===== src/rtl/cam_frame_writer.sv =====
// Decimating frame-buffer writer: keeps every DS-th pixel of every DS-th row
// of the capture stream and writes it into one bank of a double-buffered BRAM.
// Banks swap at frame boundaries unless the display side is holding the
// readable bank, in which case the frame is dropped and counted.
module cam_frame_writer #(
  parameter int unsigned IN_W   = 640,
  parameter int unsigned IN_H   = 480,
  parameter int unsigned DS     = 2,
  parameter int unsigned ADDR_W = 17
) (
  input  logic              pclk,
  input  logic              reset_n,
  input  logic              enable,
  input  logic [9:0]        x_coord,
  input  logic [9:0]        y_coord,
  input  logic [7:0]        pixel_data,
  input  logic              pixel_valid,
  input  logic              swap_hold,
  output logic              wr_en,
  output logic              wr_bank,
  output logic [ADDR_W-1:0] wr_addr,
  output logic [7:0]        wr_data,
  output logic              disp_bank,
  output logic              frame_done,
  output logic [7:0]        drop_count
);

  localparam int unsigned OutW    = IN_W / DS;
  localparam int unsigned DsMask  = DS - 1;
  localparam int unsigned DsShift = $clog2(DS);

  typedef enum logic [1:0] {StWait, StWrite, StHold} state_e;

  state_e      state_q;
  logic [9:0]  y_q;
  logic [10:0] col;
  logic        boundary;
  logic        keep;
  logic [31:0] addr_full;
  logic [ADDR_W-1:0] next_addr;

  // x_coord is 1-based; x_coord==0 wraps col to all-ones and is rejected explicitly
  assign col = {1'b0, x_coord} - 11'd1;

  // Frame start: row counter has just returned to zero
  assign boundary = (y_coord == 10'd0) && (y_q != 10'd0);

  // Keep/address decode for the pixel presented this cycle
  always_comb begin
    keep = pixel_valid && (x_coord != 10'd0) && (32'(col) < IN_W) && (32'(y_coord) < IN_H)
           && ((32'(col) & DsMask) == 32'd0) && ((32'(y_coord) & DsMask) == 32'd0);
    addr_full = (32'(y_coord) >> DsShift) * OutW + (32'(col) >> DsShift);
    next_addr = addr_full[ADDR_W-1:0];
  end

  // Row history, used only for boundary detection
  always_ff @(posedge pclk or negedge reset_n) begin
    if (!reset_n) y_q <= 10'd0;
    else          y_q <= y_coord;
  end

  // Control FSM with registered write port, bank select and status outputs
  always_ff @(posedge pclk or negedge reset_n) begin
    if (!reset_n) begin
      state_q    <= StWait;
      wr_en      <= 1'b0;
      wr_addr    <= '0;
      wr_data    <= 8'd0;
      wr_bank    <= 1'b0;
      disp_bank  <= 1'b1;
      frame_done <= 1'b0;
      drop_count <= 8'd0;
    end else begin
      wr_en      <= 1'b0;
      frame_done <= 1'b0;
      unique case (state_q)
        StWait: begin
          // Entering on a boundary starts the frame in the current bank, no swap
          if (boundary && enable) begin
            state_q <= StWrite;
            if (keep) begin
              wr_en   <= 1'b1;
              wr_addr <= next_addr;
              wr_data <= pixel_data;
            end
          end
        end
        StWrite: begin
          if (!enable) begin
            state_q <= StWait;
          end else if (boundary && swap_hold) begin
            state_q <= StHold;
            if (drop_count != 8'hff) drop_count <= drop_count + 8'd1;
          end else begin
            if (boundary) begin
              // Registered bank flips with wr_en, so this pixel lands in the new bank
              wr_bank    <= ~wr_bank;
              disp_bank  <= ~disp_bank;
              frame_done <= 1'b1;
            end
            if (keep) begin
              wr_en   <= 1'b1;
              wr_addr <= next_addr;
              wr_data <= pixel_data;
            end
          end
        end
        StHold: begin
          // Late swap; a frame starting this same cycle is skipped via StWait
          if (!swap_hold) begin
            wr_bank    <= ~wr_bank;
            disp_bank  <= ~disp_bank;
            frame_done <= 1'b1;
            state_q    <= StWait;
          end
        end
        default: state_q <= StWait;
      endcase
    end
  end

endmodule


===== config.mk =====
export PLATFORM = asap7
export DESIGN_NAME = cam_frame_writer
export DESIGN_NICKNAME = d
export VERILOG_FILES = /design/src/rtl/cam_frame_writer.sv
export SDC_FILE = /design/constraint.sdc
export NUM_CORES = 1
export LEC_CHECK = 0
export BUFFER_PORTS_ARGS = -buffer_cell BUFx2_ASAP7_75t_R
export CAP_MARGIN = 20
export CORE_MARGIN = 0.5
export CORE_UTILIZATION = 40
export CORNER = WC
export DETAILED_ROUTE_END_ITERATION = 6
export PLACE_DENSITY_LB_ADDON = 0.2
export SYNTH_ARGS = -nofsm -noshare
export SYNTH_HDL_FRONTEND = slang
export SYNTH_SLANG_ARGS = --single-unit

===== constraint.sdc =====
# times in ps, capacitances in fF
create_clock -name pclk -period 2010 [get_ports pclk]
set_input_delay 402 -clock pclk [delete_from_list [all_inputs] [get_ports pclk]]
set_output_delay 402 -clock pclk [all_outputs]
set_load 0.5 [all_outputs]

==> results of run 1 <==
-- synth_stat cells, types with 2 or more instances --
library cell and instances:
AND4x1 6, AO21x1 20, BUFx4f 4, AND2x2 22
OAI22x1 3, FAx1 2, OR4x1 7, NOR2x1 7
INVx1 53, OR3x1 10, XOR2x2 6, OR2x2 6
OR5x1 3, MAJx2 5, NAND3x1 3, DFFASRHQNx1 49
OAI21x1 6, BUFx2 4, OA211x2 3, OA21x2 16
BUFx3 4, AND3x1 5, AO32x1 3, NAND2x1 9
XNOR2x2 28, OA22x2 2, NOR3x1 2, AOI21x1 8
-- power breakdown --
| group | leakage [uW] | total [uW] | internal (uW) | switching [uW] |
|---|---|---|---|---|
| clock network | 0.0105 | 11.1 | 3.73 | 7.38 |
| registers | 0.105 | 14.8 | 14.6 | 0.0688 |
| logic | 0.448 | 10.8 | 5.09 | 5.30 |
-- path summary, 6_finish.rpt --
check	startpoint	to	slack, ps	cells after the start
worst min-delay path	wr_addr[10]	wr_addr[10]	79	1
worst min register to register	wr_addr[10]	wr_addr[10]	79	1
worst max-delay path	x_coord[0]	wr_addr[14]	1052	11
worst max register to register	y_q[9]	wr_addr[1]	1424	9
min in group asynchronous	reset_n	wr_addr[2]	334	1
max in group asynchronous	reset_n	disp_bank	1456	2
-- metrics by stage --
stage | instance area (sq um) | setup slack, ps | hold slack (ps) | utilization | cells
after global placement | 52.7 | 967 | 82.3 | 0.490 | 490
after floorplan | 46.6 | 1020 | 79.0 | - | 356
final | 53.4 | 1052 | 79.5 | 0.497 | 498
after CTS | 53.4 | 1056 | 80.1 | 0.497 | 498
after global routing | 53.4 | 1046 | 82.1 | 0.497 | 498
after detailed placement | 52.7 | 958 | 82.3 | 0.490 | 490
-- worst max-delay path: stages --
cell and delay [ps]:
BUFx2 35, OR4x1 89, OR3x1 68, XOR2x2 66
FAx1 50, MAJx2 55, AO222x2 69, OA211x2 60
AND3x2 43, XOR2x2 53, AO21x1 26
-- final cells by class --
type	count	area, sq um	share of cell area
Tap cell	76	2.22	0.0415
Sequential cell	49	18.6	0.348
Timing Repair Buffer	71	5.18	0.0969
Clock inverter	2	0.160	0.00300
Clock buffer	6	0.539	0.0101
Inverter	54	2.39	0.0448
Tie cell	49	2.14	0.0401
Multi-Input combinational cell	191	22.2	0.416
-- state kept, by name, indices dropped and copies added, names as in the netlist --
register	count
wr_en	1
wr_bank	1
wr_data	8
drop_count	8
frame_done	1
state_q	2
y_q	10
disp_bank	1
wr_addr	17
-- layer usage --
layer / routed length, microns / up-vias / track usage
M1: - / 1182 / -
M2: 317 / 1689 / 0.171
M3: 381 / 134 / 0.143
M4: 48 / 42 / 0.0168
M5: 25 / 0 / 0.0198
M6: 0 / 0 / 0
M7: 0 / - / 0
-- cells by family after synthesis --
| group | count (synthesis) | synth area share |
|---|---|---|
| compound gates | 68 | 0.175 |
| buf+inv | 67 | 0.0820 |
| simple gates | 81 | 0.174 |
| fa+ha+maj | 7 | 0.0239 |
| xor+xnor | 35 | 0.127 |
| flops | 49 | 0.418 |
| other cells | 1 | 0.000984 |
==> reports/summary.log, run 1 <==
qor: outcome.run_status complete, no violations
qor: global_route.grt_pass1_wl 1260 microns
qor: drt.avgRoutedWirePerCell 1.55 microns
qor: clocking.cts_post_setup_buffers_inserted 0
qor: pwr.post-layout-total-power 36.8 uW
qor: drt.antenna_violating_nets_post_route 0
qor: worst_setup_path.crit_required 2069 ps
qor: timing.clock_skew 9.31 ps
qor: synthesis.postSynthRegisterBits 49
qor: drt.dr_total_vias 3,047
qor: worst_setup_path.startpoint_type primary input
qor: pwr.power_leakage 0.564 uW
qor: worst_setup_path.cp.arrival 1017 ps
qor: drt.wl 773 microns
qor: clocking.h-tree-depth 2
qor: clocking.clk_transition_reported_paths 72 ps
qor: synthesis.post_synth_num_cell_types 40
qor: timing.hold_viol_final 0
qor: timing.fin_crit 958 ps
qor: synthesis.synth_area 44.5 sq um
qor: drt.drtPass1Iterations 3
qor: clocking.cts.path.max_buffers 2
qor: clocking.clkLatencyLatePin 85 ps
qor: worst_setup_path.type_of_the_worst_setup_path primary input to flop
qor: synthesis.postSynthCellCount 308
qor: timing.worst_slew_margin_rel 0.428
qor: timing.finalSetupViolations 0
qor: timing.achievable-frequency 1040 MHz
qor: pwr.power.density_cell_area 689 mW/mm^2
qor: place.gp_weighted_congestion 0.506
qor: floorplanning.initial_utilization 0.414
qor: floorplanning.core_region_area 107 sq um
qor: floorplanning.die_y 11.5 microns
qor: global_route.grt.overflow.total 0
qor: place.place_hpwl 587 microns
qor: job.timing.max_cap.violations 0
qor: timing.tcrit_tclk_final 0.477
qor: drt.initialDrtViolationCount 56
qor: final_layout.share_of_cells_above_drive_strength_1 0.412
qor: timing.setup_total_negative_slack 0 ps
qor: clocking.post_cts.resized_instances 0
qor: clocking.cts.root.buffer_cell BUFx2
qor: synthesis.ys_top_cells_by_area DFFASRHQNx1 42%, XNOR2x2 10%, INVx1 5.2%
qor: floorplanning.die_area 133 sq um
qor: clocking.hold_buffers 0
qor: clocking.tritoncts_clock_tree done
qor: synthesis.synth-async-reset-ratio 1.00
qor: final_layout.nNetsFinal 456
qor: worst_setup_path.crit_path_end_kind flop
qor: worst_setup_path.cp_max_fo 6
qor: synthesis.post_synth.cell_area_avg 0.144 sq um
qor: final_layout.n_fill_cell 586
qor: drt.drc 0
qor: final_layout.layout_common_cells 76 x BUFx2, 53 x INVx1, 49 x DFFASRHQNx1, 49 x TIEHIx1, 28 x XNOR2x2
qor: place.portBuffers 69
qor: min_path.hold_path.class flop to flop
qor: final_layout.flow.area_growth_from_synthesis 20.1%
qor: clocking.cts_inserted_buffers 5
qor: global_route.grt_start_max_net_pins 28
qor: drt.vias_per_cell 6.12
qor: synthesis.synth-warning-count 1
qor: global_route.grt_pass1_vias 2,807
qor: timing.grt_setup_unrepaired no
qor: synthesis.primary_ff_master_synth DFFASRHQNx1
qor: timing.finalMaxSlewViolations 0
qor: final_layout.mostFrequentLayoutCell BUFx2
qor: global_route.track_usage 0.0715
qor: floorplanning.floorplan.die.width 11.5 microns
qor: final_layout.antenna_cells 0
qor: pwr.max-vdd-ir-drop 0.000290 V
qor: synthesis.synth_top_area_cell DFFASRHQNx1
qor: timing.tightestPinTransition 183 ps
qor: clocking.clock-sinks 49
qor: synthesis.synth.top_cell.area_share 0.418
qor: floorplanning.floorplan.io_pins 70
qor: floorplanning.fp-row-count 38
qor: synthesis.synth-seq-area-share 0.418
Note: power is estimated with default switching activity, not from simulation.
==> run 2, diff against run 1 <==
clock period = 990 ps   (was 2010 ps; I/O delays follow)
==> run 2 against run 1 <==
  * First-iteration DRC count decreased by 39%
  * Global-route usage increased by 0.14 points
  * Flip-flop and latch count unchanged
  * Clock skew decreased by 0.58 ps
  * Via count decreased by 1.2%
  * Hold slack improved by 1.3 ps
  * Critical path type unchanged
  * Highest routed layer unchanged
==> reports/summary.log, run 2 (synthesis gave the netlist of run 1 again) <==
qor: min_path.hold_path.class flop to flop [unchanged]
qor: clocking.cts.path.max_buffers 2 [unchanged]
qor: final_layout.antenna_cells 0 [unchanged]
qor: floorplanning.die_y 11.5 microns [unchanged]
qor: timing.hold_viol_final 0 [unchanged]
qor: clocking.clk_transition_reported_paths 64 ps [was 72 ps]
qor: timing.grt_setup_unrepaired no [unchanged]
qor: worst_setup_path.cpMaxStageDelayCell OR4x1 [unchanged]
qor: global_route.track_usage 0.0729 [was 0.0715]
qor: timing.fin_crit 757 ps
qor: worst_setup_path.setup.reg_to_reg.worst_slack 398 ps [was 1424 ps]
qor: pwr.max-vdd-ir-drop 0.000463 V [was 0.000290 V]
qor: drt.drc 0 [unchanged]
qor: drt.dr_total_vias 3,010 [was 3,047]
qor: final_layout.stdcell_count 497 [was 498]
qor: global_route.grt.overflow.total 0 [unchanged]
qor: worst_setup_path.crit_path_end_kind flop [unchanged]
qor: global_route.grt_start_max_net_pins 27 [was 28]
qor: final_layout.largest_regs wr_addr x17, y_q x10 [unchanged]
qor: worst_setup_path.cp_cell_sequence BUFx2 > OR4x1 > OR3x1 > XOR2x2 > FAx1 > MAJx2 > AO222x2 > OA211x2 > AND3x2 > XOR2x2 > AO21x1 [unchanged]
qor: job.timing.max_cap.violations 0 [unchanged]
qor: place.portBuffers 69 [unchanged]
qor: clocking.cts.root.buffer_cell BUFx2 [unchanged]
qor: timing.setup_total_negative_slack 0 ps [unchanged]
qor: timing.tcrit_tclk_final 0.765
qor: floorplanning.core_region_area 107 sq um [unchanged]
qor: timing.achievable-frequency 1320 MHz
qor: floorplanning.fp-row-count 38 [unchanged]
qor: clocking.post_cts.resized_instances 0 [unchanged]
qor: final_layout.mostFrequentLayoutCell BUFx2 [unchanged]
qor: timing.finalSetupViolations 0 [unchanged]
qor: final_layout.layout_common_cells 76 x BUFx2, 53 x INVx1, 49 x DFFASRHQNx1, 49 x TIEHIx1, 28 x XNOR2x2 [unchanged]
qor: worst_setup_path.cpPeakStageDelay 88 ps [was 89 ps]
qor: place.post-place-cells 490 [unchanged]
qor: place.placedInstanceArea 52.7 sq um [unchanged]
qor: worst_setup_path.startpoint_type primary input [unchanged]
qor: clocking.cts_post_setup_buffers_inserted 0 [unchanged]
qor: final_layout.fin_area 53.3 sq um [was 53.4 sq um]
qor: worst_setup_path.critical_path.top_delay_family simple AND/OR/NAND/NOR gates [unchanged]
qor: outcome.run_status complete, no violations [unchanged]
qor: pwr.power_leakage 0.563 uW [was 0.564 uW]
qor: worst_setup_path.cp_max_fo 6 [unchanged]
qor: clocking.clock-sinks 49 [unchanged]
qor: worst_setup_path.worst-path-buf-inv 1 [unchanged]
qor: global_route.grt_pass1_vias 2,879 [was 2,807]
qor: drt.avgRoutedWirePerCell 1.55 microns [about the same]
qor: floorplanning.die_area 133 sq um [unchanged]
qor: drt.antenna_violating_nets_post_route 0 [unchanged]
qor: drt.initialDrtViolationCount 34 [was 56]
qor: timing.worst_slew_margin_rel 0.302 [was 0.428]
qor: floorplanning.floorplan.die.width 11.5 microns [unchanged]
qor: place.gp_weighted_congestion 0.513 [was 0.506]
qor: drt.vias_per_cell 6.06 [was 6.12]
qor: timing.tightestPinTransition 223 ps [was 183 ps]
qor: clocking.h-tree-depth 2 [unchanged]
qor: pwr.post-layout-total-power 73.1 uW [was 36.8 uW]
qor: drt.wl 770 microns [was 773 microns]
qor: final_layout.flow.area_growth_from_synthesis 20.0% [was 20.1%]
qor: clocking.tritoncts_clock_tree done [unchanged]
qor: worst_setup_path.type_of_the_worst_setup_path primary input to flop [unchanged]
qor: clocking.clkLatencyLatePin 84 ps [was 85 ps]
qor: worst_setup_path.crit_required 1048 ps [was 2069 ps]
qor: floorplanning.floorplan.io_pins 70 [unchanged]
qor: place.place_hpwl 603 microns [was 587 microns]
qor: global_route.grt_pass1_wl 1280 microns [was 1260 microns]
qor: final_layout.n_fill_cell 603 [was 586]
qor: final_layout.share_of_cells_above_drive_strength_1 0.411 [was 0.412]
qor: final_layout.nNetsFinal 456 [unchanged]
qor: drt.drtPass1Iterations 4 [was 3]
qor: clocking.hold_buffers 0 [unchanged]
qor: floorplanning.initial_utilization 0.414 [unchanged]
qor: worst_setup_path.critical-path-top-cell-by-count XOR2x2 [unchanged]
qor: final_layout.largest-register wr_addr [unchanged]
qor: worst_setup_path.cp.arrival 815 ps [was 1017 ps]
qor: timing.clock_skew 8.73 ps [was 9.31 ps]
qor: clocking.cts_inserted_buffers 5 [unchanged]
qor: pwr.power.density_cell_area 1370 mW/mm^2 [was 689 mW/mm^2]
qor: timing.finalMaxSlewViolations 0 [unchanged]
qor: final_layout.largest_register_ffs 17 [unchanged]
run 2: metal layers:
layer,track usage,routed length (microns),part of all wire
M2,0.172,311,0.40
M3,0.145,375,0.49
M4,0.0183,52,0.068
M5,0.0226,29,0.038
M6,0,0,0
M7,0,0,0
run 2: final cells by class:
| type | count | area, sq um | share of cell area |
|---|---|---|---|
| well taps | 76 | 2.22 | 0.0415 |
| clock inverters | 1 | 0.0729 | 0.00137 |
| inverters | 54 | 2.39 | 0.0448 |
| clock buffers | 6 | 0.569 | 0.0107 |
| multi-input cells | 191 | 22.2 | 0.416 |
| repair buffers | 71 | 5.18 | 0.0970 |
| tie cells | 49 | 2.14 | 0.0402 |
| flip-flops and latches | 49 | 18.6 | 0.348 |
run 2: where the power goes:
group / internal, uW / total, uW / switching [uW]
Combinational: 10.3 / 21.5 / 10.7
Clock: 7.77 / 21.6 / 13.8
Sequential: 29.7 / 30.0 / 0.142
Total: 47.8 / 73.1 / 24.7
run 2: final timing paths:
check                             from          end  cells past startpoint
min reg2reg                wr_addr[10]  wr_addr[10]                      1
max in group asynchronous      reset_n       y_q[9]                      2
max                         x_coord[0]  wr_addr[14]                     11
max reg2reg                     y_q[4]   wr_addr[1]                      8
min in group asynchronous      reset_n   wr_addr[5]                      1
min                        wr_addr[10]  wr_addr[10]                      1
run 2: stage by stage:
step	worst slack, ps	utilization	hold WS [ps]
after global routing	222	0.496	82.4
after detailed placement	138	0.490	83.3
final	233	0.496	80.8
after floorplan	204	-	79.0
after CTS	236	0.496	81.4
after global placement	151	0.490	82.2
run 2: worst register-to-register path: cells and delay by family (launching register included):
family | cells | stage delay (ps)
AOI/OAI and AO/OA | 2 | 144
buffers and inverters | 1 | 105
and+or+nand+nor | 5 | 227
DFF | 1 | 93
